===== config.mk =====
export PLATFORM = asap7
export DESIGN_NAME = ps2_key_decoder
export DESIGN_NICKNAME = d
export VERILOG_FILES = /design/src/rtl/ps2_key_decoder_pkg.sv /design/src/rtl/ps2_char_fifo.sv /design/src/rtl/ps2ascii.sv /design/src/rtl/ps2_key_decoder.sv
export SDC_FILE = /design/constraint.sdc
export NUM_CORES = 1
export LEC_CHECK = 0
export BUFFER_PORTS_ARGS = -buffer_cell BUFx4_ASAP7_75t_R
export CAP_MARGIN = 0
export CORE_ASPECT_RATIO = 1.4
export CORE_MARGIN = 1
export CORE_UTILIZATION = 63
export CORNER = TC
export DETAILED_ROUTE_END_ITERATION = 7
export PLACE_DENSITY = 0.94
export RECOVER_POWER = 100
export SYNTH_ARGS = -nofsm -noshare
export SYNTH_HDL_FRONTEND = slang
export SYNTH_MEMORY_MAX_BITS = 65536
export SYNTH_SLANG_ARGS = --single-unit
export TNS_END_PERCENT = 5

===== constraint.sdc =====
# times in ps, capacitances in fF
create_clock -name clk -period 490 [get_ports clk]
set_input_delay 49 -clock clk [delete_from_list [all_inputs] [get_ports clk]]
set_output_delay 49 -clock clk [all_outputs]
set_load 2 [all_outputs]

===== src/rtl/ps2_key_decoder_pkg.sv =====
// Shared PS/2 scan-code constants, prefix FSM encoding and small decode helpers
// for the keyboard decoder slice.
package ps2_key_decoder_pkg;

   localparam logic [7:0] PS2_E0 = 8'hE0;
   localparam logic [7:0] PS2_F0 = 8'hF0;
   localparam logic [7:0] PS2_E1 = 8'hE1;
   localparam logic [7:0] PS2_AA = 8'hAA;
   localparam logic [7:0] PS2_FA = 8'hFA;
   localparam logic [7:0] PS2_FE = 8'hFE;
   localparam logic [7:0] PS2_EE = 8'hEE;

   localparam logic [7:0] KEY_LSHIFT = 8'h12;
   localparam logic [7:0] KEY_RSHIFT = 8'h59;
   localparam logic [7:0] KEY_CTRL   = 8'h14;
   localparam logic [7:0] KEY_CAPS   = 8'h58;

   localparam logic [7:0] ASCII_NONE     = 8'hFF;
   localparam logic [7:0] ASCII_UNMAPPED = 8'hF1;

   // Bytes that follow E1 in the Pause make sequence
   localparam logic [2:0] PAUSE_SKIP = 3'd7;

   typedef enum logic [2:0] {
      ST_IDLE   = 3'd0,
      ST_EXT    = 3'd1,
      ST_BRK    = 3'd2,
      ST_EXTBRK = 3'd3,
      ST_PAUSE  = 3'd4
   } pfx_state_t;

   function automatic logic is_letter(input logic [7:0] c);
      return ((c >= 8'h61) && (c <= 8'h7A)) || ((c >= 8'h41) && (c <= 8'h5A));
   endfunction

   // Keyboard responses / BAT codes that carry no key information
   function automatic logic is_ignored(input logic [7:0] c);
      return (c == PS2_AA) || (c == PS2_FA) || (c == PS2_FE) ||
             (c == PS2_EE) || (c == 8'h00)  || (c == 8'hFF);
   endfunction

endpackage


===== src/rtl/ps2_char_fifo.sv =====
// First-word-fall-through character FIFO; head is visible on o_rd_data while
// not empty. A write into a full FIFO is accepted only if a pop happens too.
module ps2_char_fifo #(
   parameter int WIDTH = 8,
   parameter int DEPTH = 8
) (
   input  logic                       clk,
   input  logic                       rst_n,
   input  logic                       i_wr_en,
   input  logic [WIDTH-1:0]           i_wr_data,
   input  logic                       i_rd_en,
   output logic [WIDTH-1:0]           o_rd_data,
   output logic [$clog2(DEPTH+1)-1:0] o_count,
   output logic                       o_full,
   output logic                       o_empty
);

   localparam int AW = $clog2(DEPTH);
   localparam int CW = $clog2(DEPTH+1);

   logic [WIDTH-1:0] r_mem [DEPTH];
   logic [AW-1:0]    r_wr_ptr;
   logic [AW-1:0]    r_rd_ptr;
   logic [CW-1:0]    r_count;
   logic             w_wr;
   logic             w_rd;

   assign o_full  = (r_count == CW'(DEPTH));
   assign o_empty = (r_count == '0);
   assign w_rd    = i_rd_en & ~o_empty;
   assign w_wr    = i_wr_en & (~o_full | w_rd);

   always_ff @(posedge clk or negedge rst_n) begin
      if (!rst_n) begin
         r_wr_ptr <= '0;
         r_rd_ptr <= '0;
         r_count  <= '0;
      end else begin
         if (w_wr) r_wr_ptr <= r_wr_ptr + AW'(1);
         if (w_rd) r_rd_ptr <= r_rd_ptr + AW'(1);
         case ({w_wr, w_rd})
            2'b10:   r_count <= r_count + CW'(1);
            2'b01:   r_count <= r_count - CW'(1);
            default: r_count <= r_count;
         endcase
      end
   end

   always_ff @(posedge clk) begin
      if (w_wr) r_mem[r_wr_ptr] <= i_wr_data;
   end

   assign o_rd_data = o_empty ? '0 : r_mem[r_rd_ptr];
   assign o_count   = r_count;

endmodule


===== src/rtl/ps2ascii.sv =====
// Combinational scan-code set 2 to ASCII lookup. Returns ASCII_NONE for unknown
// codes and ASCII_UNMAPPED for known keys that have no character.
module ps2ascii
   import ps2_key_decoder_pkg::*;
(
   input  logic       i_shift,
   input  logic       i_extend,
   input  logic [7:0] i_code,
   output logic [7:0] o_ascii
);

   logic [15:0] w_pair;   // {unshifted, shifted}

   always_comb begin
      w_pair = {ASCII_NONE, ASCII_NONE};
      if (i_extend) begin
         case (i_code)
            8'h4A: w_pair = {8'h2F, 8'h2F};
            8'h5A: w_pair = {8'h0D, 8'h0D};
            8'h71: w_pair = {8'h7F, 8'h7F};
            8'h75, 8'h72, 8'h6B, 8'h74,
            8'h6C, 8'h69, 8'h7D, 8'h7A, 8'h70: w_pair = {ASCII_UNMAPPED, ASCII_UNMAPPED};
            default: w_pair = {ASCII_NONE, ASCII_NONE};
         endcase
      end else begin
         case (i_code)
            8'h1C: w_pair = {8'h61, 8'h41};  8'h32: w_pair = {8'h62, 8'h42};
            8'h21: w_pair = {8'h63, 8'h43};  8'h23: w_pair = {8'h64, 8'h44};
            8'h24: w_pair = {8'h65, 8'h45};  8'h2B: w_pair = {8'h66, 8'h46};
            8'h34: w_pair = {8'h67, 8'h47};  8'h33: w_pair = {8'h68, 8'h48};
            8'h43: w_pair = {8'h69, 8'h49};  8'h3B: w_pair = {8'h6A, 8'h4A};
            8'h42: w_pair = {8'h6B, 8'h4B};  8'h4B: w_pair = {8'h6C, 8'h4C};
            8'h3A: w_pair = {8'h6D, 8'h4D};  8'h31: w_pair = {8'h6E, 8'h4E};
            8'h44: w_pair = {8'h6F, 8'h4F};  8'h4D: w_pair = {8'h70, 8'h50};
            8'h15: w_pair = {8'h71, 8'h51};  8'h2D: w_pair = {8'h72, 8'h52};
            8'h1B: w_pair = {8'h73, 8'h53};  8'h2C: w_pair = {8'h74, 8'h54};
            8'h3C: w_pair = {8'h75, 8'h55};  8'h2A: w_pair = {8'h76, 8'h56};
            8'h1D: w_pair = {8'h77, 8'h57};  8'h22: w_pair = {8'h78, 8'h58};
            8'h35: w_pair = {8'h79, 8'h59};  8'h1A: w_pair = {8'h7A, 8'h5A};
            8'h45: w_pair = {8'h30, 8'h29};  8'h16: w_pair = {8'h31, 8'h21};
            8'h1E: w_pair = {8'h32, 8'h40};  8'h26: w_pair = {8'h33, 8'h23};
            8'h25: w_pair = {8'h34, 8'h24};  8'h2E: w_pair = {8'h35, 8'h25};
            8'h36: w_pair = {8'h36, 8'h5E};  8'h3D: w_pair = {8'h37, 8'h26};
            8'h3E: w_pair = {8'h38, 8'h2A};  8'h46: w_pair = {8'h39, 8'h28};
            8'h0E: w_pair = {8'h60, 8'h7E};  8'h4E: w_pair = {8'h2D, 8'h5F};
            8'h55: w_pair = {8'h3D, 8'h2B};  8'h54: w_pair = {8'h5B, 8'h7B};
            8'h5B: w_pair = {8'h5D, 8'h7D};  8'h5D: w_pair = {8'h5C, 8'h7C};
            8'h4C: w_pair = {8'h3B, 8'h3A};  8'h52: w_pair = {8'h27, 8'h22};
            8'h41: w_pair = {8'h2C, 8'h3C};  8'h49: w_pair = {8'h2E, 8'h3E};
            8'h4A: w_pair = {8'h2F, 8'h3F};  8'h29: w_pair = {8'h20, 8'h20};
            8'h5A: w_pair = {8'h0D, 8'h0D};  8'h66: w_pair = {8'h08, 8'h08};
            8'h0D: w_pair = {8'h09, 8'h09};  8'h76: w_pair = {8'h1B, 8'h1B};
            8'h05, 8'h06, 8'h04, 8'h0C, 8'h03, 8'h0B,
            8'h83, 8'h0A, 8'h01, 8'h09, 8'h78, 8'h07: w_pair = {ASCII_UNMAPPED, ASCII_UNMAPPED};
            default: w_pair = {ASCII_NONE, ASCII_NONE};
         endcase
      end
      o_ascii = i_shift ? w_pair[7:0] : w_pair[15:8];
   end

endmodule


===== src/rtl/ps2_key_decoder.sv =====
// PS/2 scan-code decoder: prefix FSM, modifier/caps tracking, case and ctrl
// adjustment, and a character FIFO towards the CPU I/O port.
//
//   state     | meaning
//   ----------+------------------------------------------------
//   ST_IDLE   | waiting for a key code or prefix
//   ST_EXT    | E0 seen; next byte is an extended make (or F0)
//   ST_BRK    | F0 seen; next byte is a normal break
//   ST_EXTBRK | E0 F0 seen; next byte is an extended break
//   ST_PAUSE  | inside the Pause sequence; r_skip bytes left to swallow
module ps2_key_decoder
   import ps2_key_decoder_pkg::*;
#(
   parameter int FIFO_DEPTH  = 8,
   parameter int CAPS_ENABLE = 1,
   parameter int CTRL_ENABLE = 1
) (
   input  logic                            clk,
   input  logic                            rst_n,
   input  logic [7:0]                      code_in,
   input  logic                            code_valid,
   output logic [7:0]                      ascii_data,
   output logic                            ascii_valid,
   input  logic                            ascii_ready,
   output logic [$clog2(FIFO_DEPTH+1)-1:0] fifo_count,
   output logic                            caps_lock,
   output logic                            mod_shift,
   output logic                            mod_ctrl,
   output logic                            overflow,
   input  logic                            overflow_clr
);

   logic [1:0] r_rst_sync;
   logic       w_rst_n;

   // Reset asserts immediately, releases two clocks later in this domain
   always_ff @(posedge clk or negedge rst_n) begin
      if (!rst_n) r_rst_sync <= 2'b00;
      else        r_rst_sync <= {r_rst_sync[0], 1'b1};
   end
   assign w_rst_n = r_rst_sync[1];

   pfx_state_t r_state, w_state_nxt;
   logic [2:0] r_skip, w_skip_nxt;
   logic       w_make, w_brk, w_ext;

   always_ff @(posedge clk or negedge w_rst_n) begin
      if (!w_rst_n) begin
         r_state <= ST_IDLE;
         r_skip  <= '0;
      end else begin
         r_state <= w_state_nxt;
         r_skip  <= w_skip_nxt;
      end
   end

   always_comb begin
      w_state_nxt = r_state;
      w_skip_nxt  = r_skip;
      w_make      = 1'b0;
      w_brk       = 1'b0;
      w_ext       = 1'b0;
      if (code_valid) begin
         case (r_state)
            ST_IDLE: begin
               if (code_in == PS2_E0)      w_state_nxt = ST_EXT;
               else if (code_in == PS2_F0) w_state_nxt = ST_BRK;
               else if (code_in == PS2_E1) begin
                  w_state_nxt = ST_PAUSE;
                  w_skip_nxt  = PAUSE_SKIP;
               end else if (!is_ignored(code_in)) w_make = 1'b1;
            end
            ST_EXT: begin
               if (code_in == PS2_F0) w_state_nxt = ST_EXTBRK;
               else begin
                  w_make      = 1'b1;
                  w_ext       = 1'b1;
                  w_state_nxt = ST_IDLE;
               end
            end
            ST_BRK: begin
               w_brk       = 1'b1;
               w_state_nxt = ST_IDLE;
            end
            ST_EXTBRK: begin
               w_brk       = 1'b1;
               w_ext       = 1'b1;
               w_state_nxt = ST_IDLE;
            end
            ST_PAUSE: begin
               w_skip_nxt = r_skip - 3'd1;
               if (r_skip == 3'd1) w_state_nxt = ST_IDLE;
            end
            default: w_state_nxt = ST_IDLE;
         endcase
      end
   end

   logic w_is_lshift, w_is_rshift, w_is_fake_shift;
   logic w_is_lctrl, w_is_rctrl, w_is_caps, w_is_mod;
   logic r_lshift, r_rshift, r_lctrl, r_rctrl, r_caps, r_caps_held;

   assign w_is_lshift     = (code_in == KEY_LSHIFT) & ~w_ext;
   assign w_is_fake_shift = (code_in == KEY_LSHIFT) &  w_ext;
   assign w_is_rshift     = (code_in == KEY_RSHIFT) & ~w_ext;
   assign w_is_lctrl      = (code_in == KEY_CTRL)   & ~w_ext;
   assign w_is_rctrl      = (code_in == KEY_CTRL)   &  w_ext;
   assign w_is_caps       = (code_in == KEY_CAPS)   & ~w_ext;
   assign w_is_mod        = w_is_lshift | w_is_rshift | w_is_fake_shift |
                            w_is_lctrl  | w_is_rctrl  | w_is_caps;

   always_ff @(posedge clk or negedge w_rst_n) begin
      if (!w_rst_n) begin
         r_lshift    <= 1'b0;
         r_rshift    <= 1'b0;
         r_lctrl     <= 1'b0;
         r_rctrl     <= 1'b0;
         r_caps      <= 1'b0;
         r_caps_held <= 1'b0;
      end else if (w_make | w_brk) begin
         if (w_is_lshift) r_lshift <= w_make;
         if (w_is_rshift) r_rshift <= w_make;
         if (w_is_lctrl)  r_lctrl  <= w_make;
         if (w_is_rctrl)  r_rctrl  <= w_make;
         if (w_is_caps) begin
            // Typematic repeats of caps arrive with r_caps_held set
            if (w_make && !r_caps_held && (CAPS_ENABLE != 0)) r_caps <= ~r_caps;
            r_caps_held <= w_make;
         end
      end
   end

   logic [7:0] w_lookup, w_char_case, w_char;
   logic       w_push;
   logic       r_push_valid;
   logic [7:0] r_push_data;

   ps2ascii u_lookup (
      .i_shift  (mod_shift),
      .i_extend (w_ext),
      .i_code   (code_in),
      .o_ascii  (w_lookup)
   );

   assign w_char_case = (r_caps && is_letter(w_lookup)) ? (w_lookup ^ 8'h20) : w_lookup;
   assign w_char      = ((CTRL_ENABLE != 0) && mod_ctrl && is_letter(w_char_case)) ?
                        (w_char_case & 8'h1F) : w_char_case;
   assign w_push      = w_make & ~w_is_mod &
                        (w_lookup != ASCII_NONE) & (w_lookup != ASCII_UNMAPPED);

   always_ff @(posedge clk or negedge w_rst_n) begin
      if (!w_rst_n) begin
         r_push_valid <= 1'b0;
         r_push_data  <= '0;
      end else begin
         r_push_valid <= w_push;
         r_push_data  <= w_char;
      end
   end

   logic w_fifo_full, w_fifo_empty, w_drop, r_overflow;

   ps2_char_fifo #(
      .WIDTH (8),
      .DEPTH (FIFO_DEPTH)
   ) u_fifo (
      .clk       (clk),
      .rst_n     (w_rst_n),
      .i_wr_en   (r_push_valid),
      .i_wr_data (r_push_data),
      .i_rd_en   (ascii_ready),
      .o_rd_data (ascii_data),
      .o_count   (fifo_count),
      .o_full    (w_fifo_full),
      .o_empty   (w_fifo_empty)
   );

   // A full FIFO only frees a slot when the consumer pops in the same cycle
   assign w_drop = r_push_valid & w_fifo_full & ~ascii_ready;

   always_ff @(posedge clk or negedge w_rst_n) begin
      if (!w_rst_n)          r_overflow <= 1'b0;
      else if (w_drop)       r_overflow <= 1'b1;
      else if (overflow_clr) r_overflow <= 1'b0;
   end

   assign ascii_valid = ~w_fifo_empty;
   assign caps_lock   = r_caps;
   assign mod_shift   = r_lshift | r_rshift;
   assign mod_ctrl    = r_lctrl | r_rctrl;
   assign overflow    = r_overflow;

endmodule


==> results of run 1 <==
==> layout make-up <==
cell class                      count  area, sq um
Multi-Input combinational cell    622        63.88
Fill cell                         764        53.29
Sequential cell                    98        31.55
Timing Repair Buffer               61        5.963
Inverter                           80        3.645
Tap cell                          112        3.266
Tie cell                           35        1.531
Clock buffer                       10       0.9914
Clock inverter                      6       0.8165
==> metal layers <==
| metal | vias up | GRT usage [%] | part of all wire, % |
|---|---|---|---|
| M1 | 3095 | - | - |
| M2 | 4321 | 23.93 | 30 |
| M3 | 656 | 27.89 | 57 |
| M4 | 60 | 2.024 | 10 |
| M5 | 0 | 3.061 | 3.1 |
| M6 | 0 | 0 | 0 |
| M7 | - | 0 | 0 |
==> sequential cells by signal (all words and copies together) (netlist names), 2 cells and up <==
register,count
r_skip,3
u_fifo.r_mem,64
u_fifo.r_rd_ptr,3
u_fifo.o_count,4
u_fifo.r_wr_ptr,3
r_push_data,8
r_rst_sync,2
r_state,3
==> layout by cell type, fill, tap and decap left out, drive strengths merged, types with 2 or more instances in the layout <==
master,count
AND2,69
AND3,57
AND4,16
AND5,4
AO21,51
AO22,2
AO221,17
AO32,14
AOI21,52
AOI211,4
AOI22,2
AOI221,6
BUF,71
DFFASRHQN,34
DFFHQN,64
INV,85
NAND2,91
NOR2,25
OA21,55
OA211,51
OA22,2
OAI21,8
OR2,13
OR3,44
OR4,14
OR5,5
TIEHI,35
XNOR2,12
XOR2,2
==> metrics by stage <==
step / setup WS, ps / hold slack (ps) / utilization [%] / power [mW] / instance area (sq um)
floorplan: 88.80 / 27.84 / - / 0.7291 / 107.0
global placement: 40.11 / 46.31 / 66.59 / 0.7996 / 109.8
detailed placement: 34.10 / 46.40 / 66.59 / 0.8071 / 109.8
CTS: 56.98 / 0.2653 / 67.78 / 0.9270 / 111.8
global route: 32.42 / 1.180 / 67.69 / 0.9547 / 111.6
finish: 41.29 / 4.038 / 67.69 / 0.9283 / 111.6
==> worst paths after layout <==
check,start,cells past startpoint,end
worst max register to register,r_lshift,12,r_push_data[5]
worst min register to register,r_rst_sync[0],1,r_rst_sync[1]
max in group asynchronous,r_rst_sync[1],1,u_fifo.r_wr_ptr[2]
worst min-delay path,rst_n,3,r_rst_sync[1]
worst max-delay path,r_lshift,12,r_push_data[5]
min in group clk,overflow_clr,3,overflow
==> power breakdown <==
part           switching, mW  internal [mW]  total, mW  leakage (nW)
sequential            0.0475          0.323      0.371          20.3
combinational          0.204          0.226      0.429          71.7
clock                 0.0853         0.0429      0.128          1.90
==> kinds of logic after synthesis <==
group,synth area share (%)
AND/OR/NAND/NOR,29.21
adder cells (fa/ha/maj),0.1934
other,0.04144
flip-flops,29.89
buffers and inverters,9.530
AO/OA/AOI/OAI,29.01
XOR/XNOR,2.127
==> Yosys cell counts (8+ instances only) <==
library cell	n
XNOR2x2	12
AO221x1	17
AND3x1	57
INVx1	76
AND2x2	68
NAND2x1	91
AND4x1	15
NOR2x1	22
OR3x1	44
OR2x2	13
OA211x2	51
OAI21x1	8
OR4x1	14
BUFx2	66
AOI21x1	52
AO32x1	14
DFFHQNx1	64
DFFASRHQNx1	34
OA21x2	55
AO21x1	49
==> tightest hold or removal path, delay by kind of cell <==
kind,cells,cell delay [ps]
buffers and inverters,3,55
==> impl_metrics.py, run 1 <==
metrics = {
    "status": {
        "status": "complete, no violations",
    },
    "clocking": {
        "cts_resized": 0,
        "cts_tree": "done",
        "clk_latency_ps": 67,
        "htreeDepth": 3,
        "clockBufferDepth": 2,
        "cts_hold_buf": 2,
        "cts_setup_buffers": 0,
        "cts.sinks": 98,
        "cts_buffers": 9,
        "cts_root_buffer": "BUFx4",
        "clk_pin_slew_ps": 31,
    },
    "route": {
        "drcViolationCount": 0,
        "ant_nets": 0,
        "m4WireLength_um": 229,
        "wirelength_um": 2199,
        "viasPerCell": 7.941,
        "detail_route.wl_per_cell_um": 2.147,
        "first_pass_iters": 4,
        "detailroute.via_count": 8132,
        "drt_iter0_drc": 251,
        "wl_m2_um": 649,
        "dr_wl_m3_um": 1250,
    },
    "die": {
        "rows": 56,
        "die_h_um": 17.32,
        "initial_utilization_pct": 64.00,
        "core_sq_um": 164.9,
        "die_x_um": 12.94,
        "dieArea_sq_um": 224.0,
        "io_pins": 30,
    },
    "power_and_ir_drop": {
        "power.density_nw_per_um2": 8315,
        "leakage_nw": 93.91,
        "ir_drop_mv": 6.145,
    },
    "timing": {
        "clock.fmax_ghz": 2.229,
        "fin_tns_setup_ps": 0,
        "setup_viol_count_final": 0,
        "finalHoldViolations": 0,
        "post-route-min-period_ps": 448.7,
        "fin_crit_sh_pct": 91.57,
        "clock_skew_ps": 5.060,
        "slew_violations": 0,
        "slew-limit-headroom_pct": 18.13,
        "rsz0062_at_grt": "no",
        "worst_pin_slew_ps": 262.0,
    },
    "cells_and_area": {
        "nets": 921,
        "instances_no_fill": 1024,
        "drive_gt1_share_pct": 32.02,
        "area_delta_synth_final_pct": 5.760,
        "n_antenna_cell": 0,
    },
    "hold_path": {
        "hold_class": "in -> async",
    },
    "setup_path": {
        "worstPathRequired_ps": 543,
        "r2r_setup_slack_ps": 41,
        "worst_path_max_delay_cell": "DFFASRHQNx1",
        "critPathCaptureType": "flop",
        "cpPeakStageDelay_ps": 75,
        "cp.arrival_ps": 502,
        "critPathKind": "reg -> reg",
        "start_kind": "flop",
        "crit_path_frequent_cell": "INVx1",
        "cp_cell_sequence": "AND2x2 -> INVx1 -> BUFx2 -> OR3x1 -> AOI221x1 -> OA31x2 -> AOI21x1 -> INVx1 -> OR5x1 -> OA211x2 -> XOR2x2 -> NOR2x2",
        "critPathTopFamily": "simple AND/OR/NAND/NOR gates",
        "worstPathMaxFanout": 12,
        "critPathBufInv": 3,
    },
    "synthesis": {
        "synthCells": 880,
        "synthArstFlopShare_pct": 34.69,
        "synth_top_area_share_pct": 17.68,
        "syn_area_sq_um": 105.6,
        "synth-seq-cells": 98,
        "synthFlopType": "DFFHQNx1",
        "yosysWarnings": 1,
        "synth_area_leader_cell": "DFFHQNx1",
        "ys_seq_area_share_pct": 29.89,
        "synth_area_leaders": "DFFHQNx1 18%, DFFASRHQNx1 12%, NAND2x1 7.5%",
        "synth_cell_types": 45,
        "syn-mean-instance-area_sq_um": 0.1200,
    },
    "place": {
        "gp_congestion": 0.6135,
        "io_buffers": 29,
        "dp_hpwl_um": 1668,
        "place_inst": 1006,
    },
    "grt": {
        "grt_overflow": 0,
        "grt_first_pass_wirelength_um": 3528,
        "grt_use_total_pct": 11.85,
        "grt_pass1_vias": 7266,
        "grt_start_max_net_pins": 66,
    },
    "flow_run": {
        "max_cap_violations": 0,
    },
}
Power figures use the tool's default switching activity.
==> run 2, diff against run 1 <==
--- a/config.mk
+++ b/config.mk
@@ -8,7 +8,7 @@
 export BUFFER_PORTS_ARGS = -buffer_cell BUFx4_ASAP7_75t_R
 export CAP_MARGIN = 0
 export CORE_ASPECT_RATIO = 1.4
-export CORE_MARGIN = 1
+export CORE_MARGIN = 1.5
 export CORE_UTILIZATION = 63
 export CORNER = TC
 export DETAILED_ROUTE_END_ITERATION = 7
==> impl_metrics.py, run 2 (synthesis results as in run 1) <==
metrics = {
    "status": {
        "status": "complete, no violations",
    },
    "die": {
        "io_pins": 30,
        "die_x_um": 13.94,
        "core_sq_um": 164.9,
        "die_h_um": 18.32,
        "dieArea_sq_um": 255.3,
        "initial_utilization_pct": 64.00,
        "rows": 56,
    },
    "timing": {
        "setup_viol_count_final": 0,
        "fin_crit_sh_pct": 94.44,
        "fin_tns_setup_ps": 0,
        "slew-limit-headroom_pct": 10.21,
        "finalHoldViolations": 0,
        "clock_skew_ps": 6.535,
        "slew_violations": 0,
        "setup_ws_ps": 27.22,
        "worst_pin_slew_ps": 287.3,
        "post-route-min-period_ps": 462.8,
        "clock.fmax_ghz": 2.161,
        "rsz0062_at_grt": "no",
    },
    "clocking": {
        "cts_buffers": 9,
        "htreeDepth": 3,
        "cts_tree": "done",
        "clockBufferDepth": 2,
        "cts.sinks": 98,
        "clk_latency_ps": 67,
        "cts_root_buffer": "BUFx4",
        "clk_pin_slew_ps": 30,
    },
    "cells_and_area": {
        "drive_gt1_share_pct": 31.49,
        "n_antenna_cell": 0,
        "final_util_pct": 67.49,
        "regMostFlops": "u_fifo.r_mem",
        "area_delta_synth_final_pct": 5.456,
        "largest_register_ffs": 64,
        "nets": 914,
        "layout_common_cells": "91 x NAND2x1, 77 x INVx1, 68 x AND2x2",
        "layout_commonest_cell": "NAND2x1",
        "fillers": 805,
        "multi_input_area_sq_um": 63.89,
        "seqCellArea_sq_um": 31.55,
    },
    "grt": {
        "grt_use_total_pct": 10.36,
        "grt_pass1_vias": 7332,
        "grt_overflow": 0,
        "grt_first_pass_wirelength_um": 3580,
        "grt_start_max_net_pins": 66,
    },
    "route": {
        "drt_iter0_drc": 329,
        "viasPerCell": 7.907,
        "detailroute.via_count": 8041,
        "ant_nets": 0,
        "wl_m2_um": 670,
        "highest_layer": "M5",
        "m4WireLength_um": 205,
        "dr_wl_m3_um": 1286,
        "wirelength_um": 2231,
        "detail_route.wl_per_cell_um": 2.194,
        "drcViolationCount": 0,
        "first_pass_iters": 4,
    },
    "setup_path": {
        "worstPathMaxFanout": 65,
        "critPathKind": "reg -> out",
        "start_kind": "flop",
        "cp_cell_sequence": "BUFx2 -> NAND2x1 -> OA211x2 -> OR3x1 -> AND3x1 -> BUFx4",
        "worstRegToRegCells": 12,
        "cp.arrival_ps": 414,
        "cpPeakStageDelay_ps": 116,
        "critPathCaptureType": "primary output",
        "worstPathRequired_ps": 441,
        "worst_path_max_delay_cell": "BUFx2",
    },
    "place": {
        "gp_congestion": 0.6033,
        "io_buffers": 29,
        "dp_hpwl_um": 1689,
        "dp_slack_ps": 20.49,
    },
    "power_and_ir_drop": {
        "p_total_uw": 938.3,
        "power.density_nw_per_um2": 8429,
        "ir_drop_mv": 7.081,
        "leakage_nw": 93.58,
    },
    "hold_path": {
        "hold_class": "in -> async",
    },
    "flow_run": {
        "max_cap_violations": 0,
    },
}
run 2: cell types whose count changed in the layout (fill, tap and decap cells not counted), moves of 2 or more:
| cell | change |
|---|---|
| BUFx3 | -9 |
| BUFx8 | +2 |
| INVx4 | +2 |
| INVx6 | -2 |
run 2: worst paths after layout:
path                                    start            endpoint  slack [ps]
max                        u_fifo.r_rd_ptr[0]       ascii_data[2]          27
min                                     rst_n       r_rst_sync[1]           3
max reg2reg                          r_rshift      r_push_data[5]          30
min reg2reg                     r_rst_sync[0]       r_rst_sync[1]          47
max in group asynchronous       r_rst_sync[1]  u_fifo.r_wr_ptr[2]         330
min in group clk                 overflow_clr            overflow           6
run 2: repair_timing:
action                     CTS  global route
resized for setup            0             0
hold buffers                 2             0
setup endpoints to repair    0             0
setup buffers                0             0
hold endpoints to repair     2             0
run 2: cell type report:
cell class / count / share of cell area (%)
Multi-Input combinational cell: 622 / 57.39
Sequential cell: 98 / 28.34
Timing Repair Buffer: 54 / 4.846
Inverter: 80 / 3.261
Tap cell: 112 / 2.934
Tie cell: 35 / 1.375
Clock buffer: 12 / 1.323
Clock inverter: 4 / 0.5239
run 2: where the power goes:
| group | internal [mW] | switching [mW] |
|---|---|---|
| combinational | 0.224 | 0.203 |
| sequential | 0.323 | 0.0473 |
| clock | 0.0598 | 0.0810 |
| total | 0.607 | 0.331 |
run 2: metal layers:
layer  vias up  track usage, %
M1        3081               -
M2        4315           20.54
M3         597           24.71
M4          48           1.557
M5           0           2.620
M6           0               0
M7           -               0
run 2: metrics by stage:
stage	std cells	hold WS, ps	cell area [sq um]
floorplan	914	27.84	107.0
global placement	999	46.38	109.3
detailed placement	999	46.50	109.3
CTS	1017	2.392	111.5
global route	1017	1.016	111.3
finish	1017	3.318	111.3
run 2: critical path: cells and delay by family, from the launching register on:
kind	cells	cell delay, ps
buffers and inverters	2	142
DFF	1	58
AOI/OAI and AO/OA	1	44
and+or+nand+nor	3	70
